`config.mk`:
```
export PLATFORM = ihp-sg13g2
export DESIGN_NAME = cdm8_acc_stage
export DESIGN_NICKNAME = d
export VERILOG_FILES = /design/src/rtl/cdm_pkg.sv /design/src/rtl/cdm_acc_add.sv /design/src/rtl/cdm8_acc_stage.sv
export SDC_FILE = /design/constraint.sdc
export NUM_CORES = 1
export LEC_CHECK = 0
export BUFFER_PORTS_ARGS = -buffer_cell sg13g2_buf_2
export CAP_MARGIN = 20
export CORE_AREA = 18 18 126 102
export CTS_CLUSTER_DIAMETER = 80
export DETAILED_ROUTE_END_ITERATION = 10
export DIE_AREA = 0 0 144 120
export PLACE_DENSITY = 0.78
export SETUP_SLACK_MARGIN = 0.15
export SLEW_MARGIN = 25
export SYNTH_ARGS = -nofsm -noshare
export SYNTH_HDL_FRONTEND = slang
export SYNTH_HIERARCHICAL = 1
export SYNTH_SLANG_ARGS = --single-unit
```
`constraint.sdc`:
```
create_clock -name clk -period 5 [get_ports clk]
set_input_delay 1 -clock clk [delete_from_list [all_inputs] [get_ports clk]]
set_output_delay 1 -clock clk [all_outputs]
set_load 0.1 [all_outputs]
```
`src/rtl/cdm_pkg.sv`:
```
// Shared definitions for the carry-disregard multiplier accumulation path.
package cdm_pkg;

  typedef enum logic [1:0] {
    IDLE = 2'd0,
    ACC  = 2'd1,
    DONE = 2'd2
  } acc_state_t;

  localparam int PROD_W    = 16;
  localparam int ACC_W_DEF = 24;

endpackage

```
`src/rtl/cdm_acc_add.sv`:
```
// Accumulator adder with carry-out; wraps by default, clamps when ACC_SATURATE_EN is defined.
module cdm_acc_add
  import cdm_pkg::*;
#(
  parameter int ACC_W = ACC_W_DEF
) (
  input  logic [ACC_W-1:0]  acc_in,
  input  logic [PROD_W-1:0] prod,
  output logic [ACC_W-1:0]  sum_out,
  output logic              carry_out
);

  logic [ACC_W:0] full_sum;

  assign full_sum  = {1'b0, acc_in} + {{(ACC_W + 1 - PROD_W){1'b0}}, prod};
  assign carry_out = full_sum[ACC_W];

`ifdef ACC_SATURATE_EN
  // A clamped all-ones accumulator carries again on any nonzero beat, so it stays clamped.
  assign sum_out = carry_out ? {ACC_W{1'b1}} : full_sum[ACC_W-1:0];
`else
  assign sum_out = full_sum[ACC_W-1:0];
`endif

endmodule

```
`src/rtl/cdm8_acc_stage.sv`:
```
// Dot-product accumulation stage for the 8x8 approximate multiplier's products.
// Optional macro ACC_SATURATE_EN selects clamping instead of wrapping on overflow.
module cdm8_acc_stage
  import cdm_pkg::*;
#(
  parameter  int ACC_W = ACC_W_DEF,
  parameter  int LEN   = 16,
  localparam int CNT_W = $clog2(LEN + 1)
) (
  input  logic              clk,
  input  logic              rst,
  input  logic              p_valid,
  output logic              p_ready,
  input  logic [PROD_W-1:0] p_data,
  input  logic              p_last,
  output logic              acc_valid,
  input  logic              acc_ready,
  output logic [ACC_W-1:0]  acc_data,
  output logic [CNT_W-1:0]  acc_count,
  output logic              acc_ovf
);

  acc_state_t       state;
  logic             beat;
  logic [CNT_W-1:0] next_count;
  logic             close_by_len;
  logic [ACC_W-1:0] add_sum;
  logic             add_carry;

  assign p_ready      = (state != DONE);
  assign acc_valid    = (state == DONE);
  assign beat         = p_valid && p_ready;
  assign next_count   = acc_count + 1'b1;
  assign close_by_len = (next_count == CNT_W'(LEN));

  cdm_acc_add #(
    .ACC_W(ACC_W)
  ) u_add (
    .acc_in   (acc_data),
    .prod     (p_data),
    .sum_out  (add_sum),
    .carry_out(add_carry)
  );

  // The first beat of a vector loads rather than adds, so IDLE never needs a clearing cycle.
  always_ff @(posedge clk or posedge rst) begin
    if (rst) begin
      state     <= IDLE;
      acc_data  <= '0;
      acc_count <= '0;
      acc_ovf   <= 1'b0;
    end else begin
      case (state)
        IDLE: begin
          if (beat) begin
            acc_data  <= {{(ACC_W - PROD_W){1'b0}}, p_data};
            acc_count <= CNT_W'(1);
            acc_ovf   <= 1'b0;
            state     <= p_last ? DONE : ACC;
          end
        end
        ACC: begin
          if (beat) begin
            acc_data  <= add_sum;
            acc_count <= next_count;
            acc_ovf   <= acc_ovf | add_carry;
            if (p_last || close_by_len) begin
              state <= DONE;
            end
          end
        end
        DONE: begin
          if (acc_ready) begin
            state     <= IDLE;
            acc_data  <= '0;
            acc_count <= '0;
            acc_ovf   <= 1'b0;
          end
        end
        default: state <= IDLE;
      endcase
    end
  end

endmodule

```
==> results of run 1 <==
[power by group through the flow]
stage	Clock (mW)	Combinational, mW	Sequential, mW
4_1_cts	0.128	0.514	0.462
3_3_place_gp	0	0.501	0.463
2_1_floorplan	0	0.257	0.619
3_5_place_dp	0	0.512	0.465
5_1_grt	0.139	0.553	0.472
6_report	0.126	0.516	0.463
[layer usage]
layer	vias to the layer above	routed length, um	track usage, %
Metal5	-	0	0
Metal4	2	301	0
Metal3	65	4324	12.00
Metal2	1201	4880	19.63
Metal1	1369	-	-
[cell usage in the layout, fill, tap and decap left out, types with 2 or more instances in the layout]
master	synthesis	final
sg13g2_nand3b_1	4	4
sg13g2_dfrbpq_1	32	32
sg13g2_xnor2_1	27	27
sg13g2_and2_1	8	8
sg13g2_a221oi_1	21	21
sg13g2_a21o_1	9	9
sg13g2_nand2_1	21	21
sg13g2_nand4_1	3	3
sg13g2_nor3_1	8	8
sg13g2_inv_1	39	39
sg13g2_xor2_1	12	12
sg13g2_a22oi_1	7	7
sg13g2_buf_4	2	9
sg13g2_nor4_1	2	2
sg13g2_nor2_1	38	38
sg13g2_or3_1	3	3
sg13g2_nor2b_1	4	4
sg13g2_or2_1	2	2
sg13g2_buf_1	7	23
sg13g2_o21ai_1	48	48
sg13g2_nand3_1	14	14
sg13g2_buf_2	3	52
sg13g2_nand2b_1	6	6
sg13g2_a21oi_1	17	17
[cell type report]
class | instances | area (um^2)
clock buffer | 9 | 130.6
fill | 472 | 3273
inverter | 39 | 212.3
multi-input combinational | 261 | 2713
sequential | 32 | 1568
timing repair buffer | 75 | 638.7
[per-stage QoR]
stage | area [um^2] | utilization (%) | total power, mW | setup slack [ns] | std cells
floorplan | 4647 | - | 0.8753 | 2.421 | 346
global placement | 5131 | 60.12 | 0.9644 | 2.220 | 407
detailed placement | 5131 | 60.12 | 0.9775 | 2.145 | 407
CTS | 5262 | 61.65 | 1.104 | 2.372 | 416
global route | 5262 | 61.65 | 1.164 | 2.167 | 416
finish | 5262 | 61.65 | 1.104 | 2.333 | 416
[cell families (layout without fill, tap and decap cells)]
logic type / Yosys count / count (layout) / synth area share, %
simple gates: 119 / 119 / 22.45
flops: 32 / 32 / 33.74
compound gates: 102 / 102 / 23.35
buf+inv: 53 / 123 / 7.888
mux: 1 / 1 / 0.3905
xor+xnor: 39 / 39 / 12.18
[sequential cells by signal, summed over array words and instances, names as in the netlist]
register / cells
acc_count: 5
acc_data: 24
acc_ovf: 1
state: 2
[cells in the mapped netlist]
cell             count  area, um^2
sg13g2_nand2_1      21       152.4
sg13g2_o21ai_1      48       435.5
sg13g2_a21oi_1      17       154.2
sg13g2_buf_1         7       50.80
sg13g2_or4_1         1       14.52
sg13g2_a21o_1        9       114.3
sg13g2_and3_1        1       12.70
sg13g2_mux2_1        1       18.14
sg13g2_or3_1         3       38.10
sg13g2_inv_1        39       212.3
sg13g2_nor2b_1       4       36.29
sg13g2_xor2_1       12       174.2
sg13g2_nand3_1      14       127.0
sg13g2_buf_4         2       29.03
sg13g2_and2_1        8       72.58
sg13g2_nor2_1       38       275.8
sg13g2_buf_2         3       27.22
sg13g2_nand3b_1      4       50.80
sg13g2_buf_8         2       47.17
sg13g2_nand2b_1      6       54.43
sg13g2_a22oi_1       7       75.94
sg13g2_a221oi_1     21       304.8
sg13g2_or2_1         2       18.14
sg13g2_xnor2_1      27       391.9
sg13g2_and4_1        1       14.52
sg13g2_nor3_1        8       72.58
sg13g2_or3_2         1       14.52
sg13g2_nor4_2        1       21.77
sg13g2_dfrbpq_1     32        1568
sg13g2_nor2b_2       1       12.70
sg13g2_nor4_1        2       21.77
sg13g2_nand4_1       3       32.66
[final timing paths]
kind / from / endpoint / slack (ns)
min reg2reg: acc_ovf$_DFFE_PP0P_ / acc_ovf$_DFFE_PP0P_ / 0.30
max in group asynchronous: rst / acc_data[17]$_DFFE_PP0P_ / 3.35
max reg2reg: acc_data[8]$_DFFE_PP0P_ / acc_ovf$_DFFE_PP0P_ / 2.91
min in group asynchronous: rst / acc_data[8]$_DFFE_PP0P_ / 1.14
min: acc_ovf$_DFFE_PP0P_ / acc_ovf$_DFFE_PP0P_ / 0.30
max: p_data[1] / acc_ovf$_DFFE_PP0P_ / 2.33
[tightest hold or removal path, delay by kind of cell, from the launching register on]
| family | cells | cell delay [ns] |
|---|---|---|
| buffers and inverters | 1 | 0.04 |
| flip-flops | 1 | 0.18 |
| AO/OA/AOI/OAI | 1 | 0.05 |
==> implementation parameters, run 1 <==
Parameter                              Value

CTS
  Total clock buffers created by CTS    9
  CTS tree    done
  Number of gates resized after cts    0
  Insertion delay of the later-clocked pin in the worst-skew pair    0.22 ns
  CTS max path bufs    2
  Clock slew at the register clock pins of the worst setup and hold paths    0.03 ns
  Number of buffers inserted for hold repair after clock tree synthesis    0
  Number of post-CTS setup repair buffers    0
  Clock Sink Count    32
  H-Tree Depth    3
  Master cell of the clock root buffer    sg13g2_buf_4

Layout
  Fraction of final layout cells with drive strength greater than 1    15.38%
  N_diodes    0
  Net total in the final layout    439
  Layout-stage area growth over the synthesis result    13.24%

Critical path
  Crit path max fanout    7
  Setup crit start kind    input port
  Critical path depth in cells    12
  Data required time of the critical path    5.10 ns
  Crit path buf inv count    2
  Master of the slowest instance on the critical path    sg13g2_a221oi_1
  Data arrival time of the critical path    2.76 ns
  Crit end category    register
  FF-to-FF path depth    12
  Type of the setup path with the least slack    in -> reg
  Critical path's most frequent cell    sg13g2_o21ai_1
  Kind of cell adding the most delay to the critical path    compound AO/OA/AOI/OAI gates
  Worst-path cell chain    buf_2, a22oi_1, o21ai_1, a221oi_1, nor4_1, nor4_2, o21ai_1, and3_1, and2_1, inv_1, a21o_1, a21oi_1
  CP max stage delay    0.36 ns

STA
  Final hold viol count    0
  Total negative setup slack    0 ns
  Max Slew Vio Count    0
  Max-slew headroom    84.19%
  Setup violators final    0
  Smallest hold slack    0.2977 ns
  Crit share post-route    53.35%
  RSZ-0062 raised after global routing    no
  Upper clock frequency limit    374.9 MHz
  Slew @ Worst Pin    0.3965 ns
  Worst clock skew on the final layout    0.007332 ns
  Number of max-fanout violations in the final report    0
  Fin crit period    2.667 ns

Min path
  Worst hold path cell count    2
  Worst min-delay path category    reg -> reg

Global route
  Final global-route overflow total    0
  Antenna violations before repair    0
  Number of global-route vias before repair    2551
  Aggregate global-route resource usage    7.622%
  Wire length of the first global-routing pass    15570 um
  Pin count of the biggest net entering global routing    9

Pwr
  Share of total power in combinational logic    46.7%
  Leakage Power    229.8 nW
  Net switching fraction of the power    42.35%
  Clock network power share    11.4%
  Largest voltage drop on the vdd net    1.830 mV
  Seq pwr share    41.9%
  Internal    636.3 uW
  Power density of the placed cells    209.9 nW/um^2
  Switching component of the power    467.7 uW

Yosys
  Post-Synthesis Mean Instance Area    13.43 um^2
  Unique masters post-synth    32
  Post-Syn Instances    346
  Sequential area share after synthesis    33.74%
  Number of warning messages in the yosys log    4
  Number of synthesized register bits    32
  Post-synthesis instance area    4647 um^2
  Nets in the synthesized netlist    367

Routing
  First drt pass iteration count    4
  Routed wirelength normalized by instance count    22.85 um
  Detail-routed via count per cell    6.339
  Number of vias in the routed layout    2637
  Total routed wirelength    9507 um
  Number of nets still failing antenna checks after routing    0
  Drc violations    0
  Starting DRC count in detailed routing    145

Placed design
  DP HPWL    7586 um
  Count of input and output buffers    52
  Gpl congestion    0.5043

Floorplan
  Tap Count    0
  Area enclosed by the die boundary    17280 um^2
  Placeable Area    8535 um^2
  Initial Util    54.44%
  Std-Cell Rows    21
  Height of the die    120 um
  I/O Pins    53
  Die extent in x    144 um

Job
  Max-Cap Viols    0

Outcome
  Run status    complete, no violations
No activity file was read; power rests on OpenSTA's default activity.
==> run 2, diff against run 1 <==
--- a/config.mk
+++ b/config.mk
@@ -7,11 +7,11 @@
 export LEC_CHECK = 0
 export BUFFER_PORTS_ARGS = -buffer_cell sg13g2_buf_2
 export CAP_MARGIN = 20
-export CORE_AREA = 18 18 126 102
+export CORE_AREA = 18 18 129 104
 export CTS_CLUSTER_DIAMETER = 80
 export DETAILED_ROUTE_END_ITERATION = 10
-export DIE_AREA = 0 0 144 120
-export PLACE_DENSITY = 0.78
+export DIE_AREA = 0 0 147 122
+export PLACE_DENSITY = 0.77
 export SETUP_SLACK_MARGIN = 0.15
 export SLEW_MARGIN = 25
 export SYNTH_ARGS = -nofsm -noshare
==> constraint.sdc (replaced) <==
create_clock -name clk -period 2.4 [get_ports clk]
set_input_delay 0.48 -clock clk [delete_from_list [all_inputs] [get_ports clk]]
set_output_delay 0.48 -clock clk [all_outputs]
set_load 0.1 [all_outputs]
==> run 2 against run 1 <==
- clock power rose by 110%
- final cell count rose by 0.96%
- clock skew rose by 0.0023 ns
- hold slack lost 0.010 ns
- register-to-register slack lost 2.4 ns
- critical path type unchanged
==> implementation parameters, run 2 (synthesis results as in run 1) <==
Parameter                              Value

Layout
  Commonest non-fill, non-tap cells in the layout    sg13g2_buf_2 (52), sg13g2_o21ai_1 (48), sg13g2_inv_1 (39), sg13g2_nor2_1 (38), sg13g2_dfrbpq_1 (32) (unchanged)
  Top reg by flops    acc_data (unchanged)
  Largest registers ranked by flip-flop count    acc_data x24, acc_count x5, state x2 (unchanged)
  Leading cell type in the layout, fill and taps excluded    sg13g2_buf_2 (unchanged)
  Number of flip-flops under the largest register name    24 (unchanged)
  Net total in the final layout    443 (was 439)
  Layout-stage area growth over the synthesis result    13.86% (was 13.24%)
  N_diodes    0 (unchanged)
  Fraction of final layout cells with drive strength greater than 1    15.24% (was 15.38%)

CTS
  CTS tree    done (unchanged)
  Total clock buffers created by CTS    9 (unchanged)
  Clock Sink Count    32 (unchanged)
  CTS max path bufs    2 (unchanged)
  H-Tree Depth    3 (unchanged)
  Number of post-CTS setup repair buffers    0 (unchanged)
  Insertion delay of the later-clocked pin in the worst-skew pair    0.23 ns (was 0.22 ns)
  Number of gates resized after cts    0 (unchanged)
  Clock slew at the register clock pins of the worst setup and hold paths    0.04 ns (was 0.03 ns)
  Number of buffers inserted for hold repair after clock tree synthesis    0 (unchanged)
  Master cell of the clock root buffer    sg13g2_buf_4 (unchanged)

Floorplan
  I/O Pins    53 (unchanged)
  Std-Cell Rows    22 (was 21)
  Tap Count    0 (unchanged)
  Height of the die    122 um (was 120 um)
  Initial Util    50.61% (was 54.44%)
  Die extent in x    147 um (was 144 um)
  Area enclosed by the die boundary    17930 um^2 (was 17280 um^2)
  Placeable Area    9181 um^2 (was 8535 um^2)

Pwr
  Largest voltage drop on the vdd net    3.688 mV (was 1.830 mV)
  Leakage Power    266.2 nW (was 229.8 nW)
  Power density of the placed cells    437.4 nW/um^2 (was 209.9 nW/um^2)

Placed design
  Count of input and output buffers    52 (unchanged)
  DP HPWL    7564 um (was 7586 um)
  Gpl congestion    0.4734 (was 0.5043)
  Worst slack at placement    0.2374 ns (was 2.145 ns)

STA
  Smallest hold slack    0.2873 ns (was 0.2977 ns)
  Setup violators final    0 (unchanged)
  Worst clock skew on the final layout    0.009672 ns (was 0.007332 ns)
  Upper clock frequency limit    512.6 MHz
  Max-slew headroom    88.65% (was 84.19%)
  Slew @ Worst Pin    0.2845 ns (was 0.3965 ns)
  RSZ-0062 raised after global routing    no (unchanged)
  Max Slew Vio Count    0 (unchanged)
  Final hold viol count    0 (unchanged)
  Fin crit period    1.951 ns
  Number of max-fanout violations in the final report    0 (unchanged)
  Crit share post-route    81.29%
  Setup WS post-layout    0.4491 ns (was 2.333 ns)
  Total negative setup slack    0 ns (unchanged)

Routing
  Drc violations    0 (unchanged)
  Metal4 wire len    364 um (was 301 um)
  Number of vias in the routed layout    2640 (was 2637)
  DRT Metal2 WL    5008 um (was 4880 um)
  Starting DRC count in detailed routing    219 (was 145)
  Routed wirelength normalized by instance count    23.01 um (was 22.85 um)
  Detail-routed via count per cell    6.286 (was 6.339)
  First drt pass iteration count    4 (unchanged)
  Number of nets still failing antenna checks after routing    0 (unchanged)
  Total routed wirelength    9664 um (was 9507 um)
  Routed Metal3 length    4286 um (was 4324 um)

Critical path
  Crit path max fanout    8 (was 7)
  Data required time of the critical path    2.49 ns (was 5.10 ns)
  Data arrival time of the critical path    2.04 ns (was 2.76 ns)
  Crit end category    register (unchanged)
  Critical path's most frequent cell    sg13g2_o21ai_1 (unchanged)
  Worst-path cell chain    buf_2, xnor2_1, nor3_1, o21ai_1, a221oi_1, nor4_2, o21ai_1, buf_1, nand3_1, xnor2_1, nand2_1, o21ai_1 (was buf_2, a22oi_1, o21ai_1, a221oi_1, nor4_1, nor4_2, o21ai_1, and3_1, and2_1, inv_1, a21o_1, a21oi_1)
  Setup crit start kind    input port (unchanged)
  Master of the slowest instance on the critical path    sg13g2_nor3_1 (was sg13g2_a221oi_1)
  CP max stage delay    0.21 ns (was 0.36 ns)
  Type of the setup path with the least slack    in -> reg (unchanged)

Min path
  Worst min-delay path category    reg -> reg (unchanged)

Job
  Max-Cap Viols    0 (unchanged)

Global route
  Final global-route overflow total    0 (unchanged)
  Antenna violations before repair    0 (unchanged)
  Number of global-route vias before repair    2576 (was 2551)
  Pin count of the biggest net entering global routing    9 (unchanged)
  Wire length of the first global-routing pass    15980 um (was 15570 um)
  Aggregate global-route resource usage    7.660% (was 7.622%)

Outcome
  Run status    complete, no violations (unchanged)
[run 2: final cells by class]
class | count | area [um^2]
fill | 524 | 3890
multi-input combinational | 261 | 2713
sequential | 32 | 1568
timing repair buffer | 79 | 667.7
inverter | 39 | 212.3
clock buffer | 9 | 130.6
[run 2: per-stage QoR]
step / instances / utilization (%) / cell area [um^2] / power (mW)
final: 420 / 57.63 / 5291 / 2.314
after global routing: 420 / 57.63 / 5291 / 2.444
after CTS: 420 / 57.63 / 5291 / 2.317
after detailed placement: 411 / 56.21 / 5160 / 2.051
after global placement: 411 / 56.21 / 5160 / 2.022
after floorplan: 346 / - / 4647 / 1.823
[run 2: report_power, final]
| group | internal (mW) | total (mW) | switching (mW) |
|---|---|---|---|
| Clock | 0.137 | 0.267 | 0.130 |
| Combinational | 0.343 | 1.08 | 0.740 |
| Sequential | 0.852 | 0.964 | 0.112 |
| Total | 1.33 | 2.31 | 0.982 |
[run 2: worst max-delay path: cells and delay by family]
kind | cells | cell delay [ns]
buffers and inverters | 2 | 0.26
XOR/XNOR | 2 | 0.25
AO/OA/AOI/OAI | 4 | 0.59
AND/OR/NAND/NOR | 4 | 0.47
[run 2: metal layers]
layer | GRT usage (%) | share of wire, % | vias to the layer above
Metal3 | 11.71 | 44 | 73
Metal4 | 0.1356 | 3.8 | 2
Metal1 | - | - | 1377
Metal2 | 20.05 | 52 | 1188
Metal5 | 0 | 0.052 | -
[run 2: worst paths after layout]
check	from	end	slack [ns]	cells after the start
max in group asynchronous	rst	acc_data[23]$_DFFE_PP0P_	1.24	4
hold reg to reg	acc_ovf$_DFFE_PP0P_	acc_ovf$_DFFE_PP0P_	0.29	2
min in group asynchronous	rst	acc_data[8]$_DFFE_PP0P_	0.59	2
setup / recovery	p_data[7]	acc_data[20]$_DFFE_PP0P_	0.45	12
hold / removal	acc_ovf$_DFFE_PP0P_	acc_ovf$_DFFE_PP0P_	0.29	2
setup reg to reg	acc_data[8]$_DFFE_PP0P_	acc_data[20]$_DFFE_PP0P_	0.49	12
==> run 3, diff against run 2 <==
==> constraint.sdc (replaced) <==
create_clock -name clk -period 1.69 [get_ports clk]
set_input_delay 0.338 -clock clk [delete_from_list [all_inputs] [get_ports clk]]
set_output_delay 0.338 -clock clk [all_outputs]
set_load 0.1 [all_outputs]
==> run 3 against run 2 <==
- die area stayed put
- critical path depth is 3 higher
- sequential power is 44% higher
- the run now ends with setup timing unresolved
- clock-buffer cell count is 6 higher
- clock skew is 0.0032 ns lower
- sequential share of layout area is 3.0 points lower
- first-iteration DRC count is 22% lower
- combinational power is 68% higher
- cell area is 13% higher
- register-to-register slack worse by 0.60 ns
==> implementation parameters, run 3 (synthesis results as in run 1) <==
Parameter                              Value

Outcome
  Run status    finished with violations (was complete, no violations)
  Violations in the final reports    setup timing

Routing
  Drc violations    0 (unchanged)
  Routed wirelength normalized by instance count    21.93 um (was 23.01 um)
  Detail-routed via count per cell    5.874 (was 6.286)
  Number of nets still failing antenna checks after routing    0 (unchanged)
  Total routed wirelength    10810 um (was 9664 um)
  Starting DRC count in detailed routing    170 (was 219)
  Number of vias in the routed layout    2896 (was 2640)
  First drt pass iteration count    4 (unchanged)

Layout
  Leading cell type in the layout, fill and taps excluded    sg13g2_buf_1 (was sg13g2_buf_2)
  Top reg by flops    acc_data (unchanged)
  Net total in the final layout    510 (was 443)
  Layout-stage area growth over the synthesis result    28.62% (was 13.86%)
  Finished layout cell area    5977 um^2 (was 5291 um^2)
  Number of flip-flops under the largest register name    24 (unchanged)
  Number of fill cells    489 (was 524)
  N_diodes    0 (unchanged)
  Largest registers ranked by flip-flop count    acc_data x24, acc_count x5, state x2 (unchanged)
  Commonest non-fill, non-tap cells in the layout    sg13g2_buf_1 (88), sg13g2_buf_2 (63), sg13g2_o21ai_1 (48), sg13g2_inv_1 (38), sg13g2_nor2_1 (37) (was sg13g2_buf_2 (52), sg13g2_o21ai_1 (48), sg13g2_inv_1 (39), sg13g2_nor2_1 (38), sg13g2_dfrbpq_1 (32))
  Share of the core filled with cells in the final layout    65.10% (was 57.63%)
  Post-Layout Cell Count    493 (was 420)
  Fraction of final layout cells with drive strength greater than 1    21.70% (was 15.24%)

Critical path
  CP max stage delay    0.23 ns (was 0.21 ns)
  FF-to-FF path depth    15 (was 12)
  Worst-path cell chain    a22oi_1, o21ai_1, o21ai_1, buf_1, nor4_2, nor4_2, o21ai_1, buf_2, buf_2, buf_1, buf_1, nand2_2, xnor2_1, nand2_1, o21ai_1 (was buf_2, xnor2_1, nor3_1, o21ai_1, a221oi_1, nor4_2, o21ai_1, buf_1, nand3_1, xnor2_1, nand2_1, o21ai_1)
  Crit path max fanout    7 (was 8)
  Setup crit start kind    register (was input port)
  Master of the slowest instance on the critical path    sg13g2_dfrbpq_2 (was sg13g2_nor3_1)
  Type of the setup path with the least slack    reg -> reg (was in -> reg)
  Data arrival time of the critical path    1.89 ns (was 2.04 ns)
  Data required time of the critical path    1.78 ns (was 2.49 ns)
  Critical path's most frequent cell    sg13g2_o21ai_1 (unchanged)
  Crit end category    register (unchanged)

Global route
  Number of global-route vias before repair    2873 (was 2576)
  Pin count of the biggest net entering global routing    9 (unchanged)
  Aggregate global-route resource usage    8.311% (was 7.660%)
  Antenna violations before repair    0 (unchanged)
  Wire length of the first global-routing pass    17370 um (was 15980 um)
  Final global-route overflow total    0 (unchanged)

CTS
  Total clock buffers created by CTS    9 (unchanged)
  Master cell of the clock root buffer    sg13g2_buf_4 (unchanged)
  CTS tree    done (unchanged)
  Clock slew at the register clock pins of the worst setup and hold paths    0.04 ns (about the same)
  Insertion delay of the later-clocked pin in the worst-skew pair    0.22 ns (was 0.23 ns)
  H-Tree Depth    3 (unchanged)
  Clock Sink Count    32 (unchanged)
  CTS max path bufs    2 (unchanged)

STA
  Smallest hold slack    0.3117 ns (was 0.2873 ns)
  Worst clock skew on the final layout    0.006506 ns (was 0.009672 ns)
  Setup WS post-layout    -0.1062 ns (was 0.4491 ns)
  Number of max-fanout violations in the final report    0 (unchanged)
  Upper clock frequency limit    556.7 MHz
  Fin crit period    1.796 ns
  Slew @ Worst Pin    0.2735 ns (was 0.2845 ns)
  Final hold viol count    0 (unchanged)
  Max Slew Vio Count    0 (unchanged)
  Max-slew headroom    89.09% (was 88.65%)
  Crit share post-route    106.3%
  RSZ-0062 raised after global routing    yes (was no)
  Total negative setup slack    -0.5013 ns (was 0 ns)
  Setup violators final    11 (was 0)

Floorplan
  Area enclosed by the die boundary    17930 um^2 (unchanged)
  Std-Cell Rows    22 (unchanged)
  Height of the die    122 um (unchanged)
  I/O Pins    53 (unchanged)
  Die extent in x    147 um (unchanged)
  Placeable Area    9181 um^2 (unchanged)
  Tap Count    0 (unchanged)
  Initial Util    50.61% (unchanged)

Pwr
  Leakage Power    233.5 nW (was 266.2 nW)
  Seq pwr share    38.3% (was 41.7%)
  Internal    2.115 mW (was 1.332 mW)
  Power density of the placed cells    607.0 nW/um^2 (was 437.4 nW/um^2)
  Net switching fraction of the power    41.70% (was 42.44%)
  Switching component of the power    1.513 mW (was 982.1 uW)
  Clock network power share    11.7% (was 11.5%)
  Share of total power in combinational logic    50.0% (was 46.8%)
  Largest voltage drop on the vdd net    13.20 mV (was 3.688 mV)

Placed design
  DP HPWL    8286 um (was 7564 um)
  Gpl congestion    0.4748 (was 0.4734)
  Placement-stage cell area    5550 um^2 (was 5160 um^2)
  Count of input and output buffers    52 (unchanged)
  Number of placed instances with taps included    456 (was 411)

Job
  Max-Cap Viols    0 (unchanged)

Min path
  Worst hold path cell count    2 (unchanged)
  Worst min-delay path category    reg -> reg (unchanged)
run 3: power by group through the flow:
stage               logic, mW  clock network (mW)  registers (mW)
CTS                      1.75               0.430            1.39
detailed placement       1.65                   0            1.40
finish                   1.81               0.424            1.39
floorplan               0.763                   0            1.85
global placement         1.61                   0            1.39
global route             1.95               0.465            1.41
run 3: cell type report:
type	instances	area [um^2]	area share, %
Sequential cell	32	1591	26.62
Timing Repair Buffer	146	1190	19.92
Clock buffer	15	174.2	2.914
Inverter	39	214.1	3.582
Multi-Input combinational cell	261	2807	46.96
run 3: worst max-delay path, delay by kind of cell (launching register included):
kind | cells | cell delay [ns]
AO/OA/AOI/OAI | 5 | 0.61
buffers and inverters | 5 | 0.44
AND/OR/NAND/NOR | 4 | 0.31
flip-flops | 1 | 0.23
XOR/XNOR | 1 | 0.08
run 3: worst paths after layout:
check / from / slack, ns / endpoint
max: acc_data[8]$_DFFE_PP0P_ / -0.11 / acc_data[22]$_DFFE_PP0P_
max reg2reg: acc_data[8]$_DFFE_PP0P_ / -0.11 / acc_data[22]$_DFFE_PP0P_
min in group asynchronous: rst / 0.42 / acc_data[8]$_DFFE_PP0P_
max in group asynchronous: rst / 0.88 / acc_data[20]$_DFFE_PP0P_
min reg2reg: acc_ovf$_DFFE_PP0P_ / 0.31 / acc_ovf$_DFFE_PP0P_
min: acc_ovf$_DFFE_PP0P_ / 0.31 / acc_ovf$_DFFE_PP0P_
run 3: timing repair:
action,in CTS,in global routing
pin swaps,27,20
setup endpoints to repair,15,18
setup buffers,16,6
hold buffers,0,0
hold endpoints to repair,0,0
resized for setup,14,7
cloned,0,0
run 3: per-stage QoR:
step | total power, mW | setup WS, ns
floorplan | 2.617 | -0.2020
global placement | 3.002 | -0.1598
detailed placement | 3.046 | -0.3279
CTS | 3.568 | -0.07068
global route | 3.829 | -0.2246
finish | 3.628 | -0.1062
run 3: per-layer routing:
metal,vias up,share of wire (%),GRT usage (%),routed length [um]
Metal2,1295,52,21.54,5651
Metal5,-,0,0,0
Metal4,0,4.9,0.7325,530
Metal3,90,43,12.43,4630
Metal1,1511,-,-,-
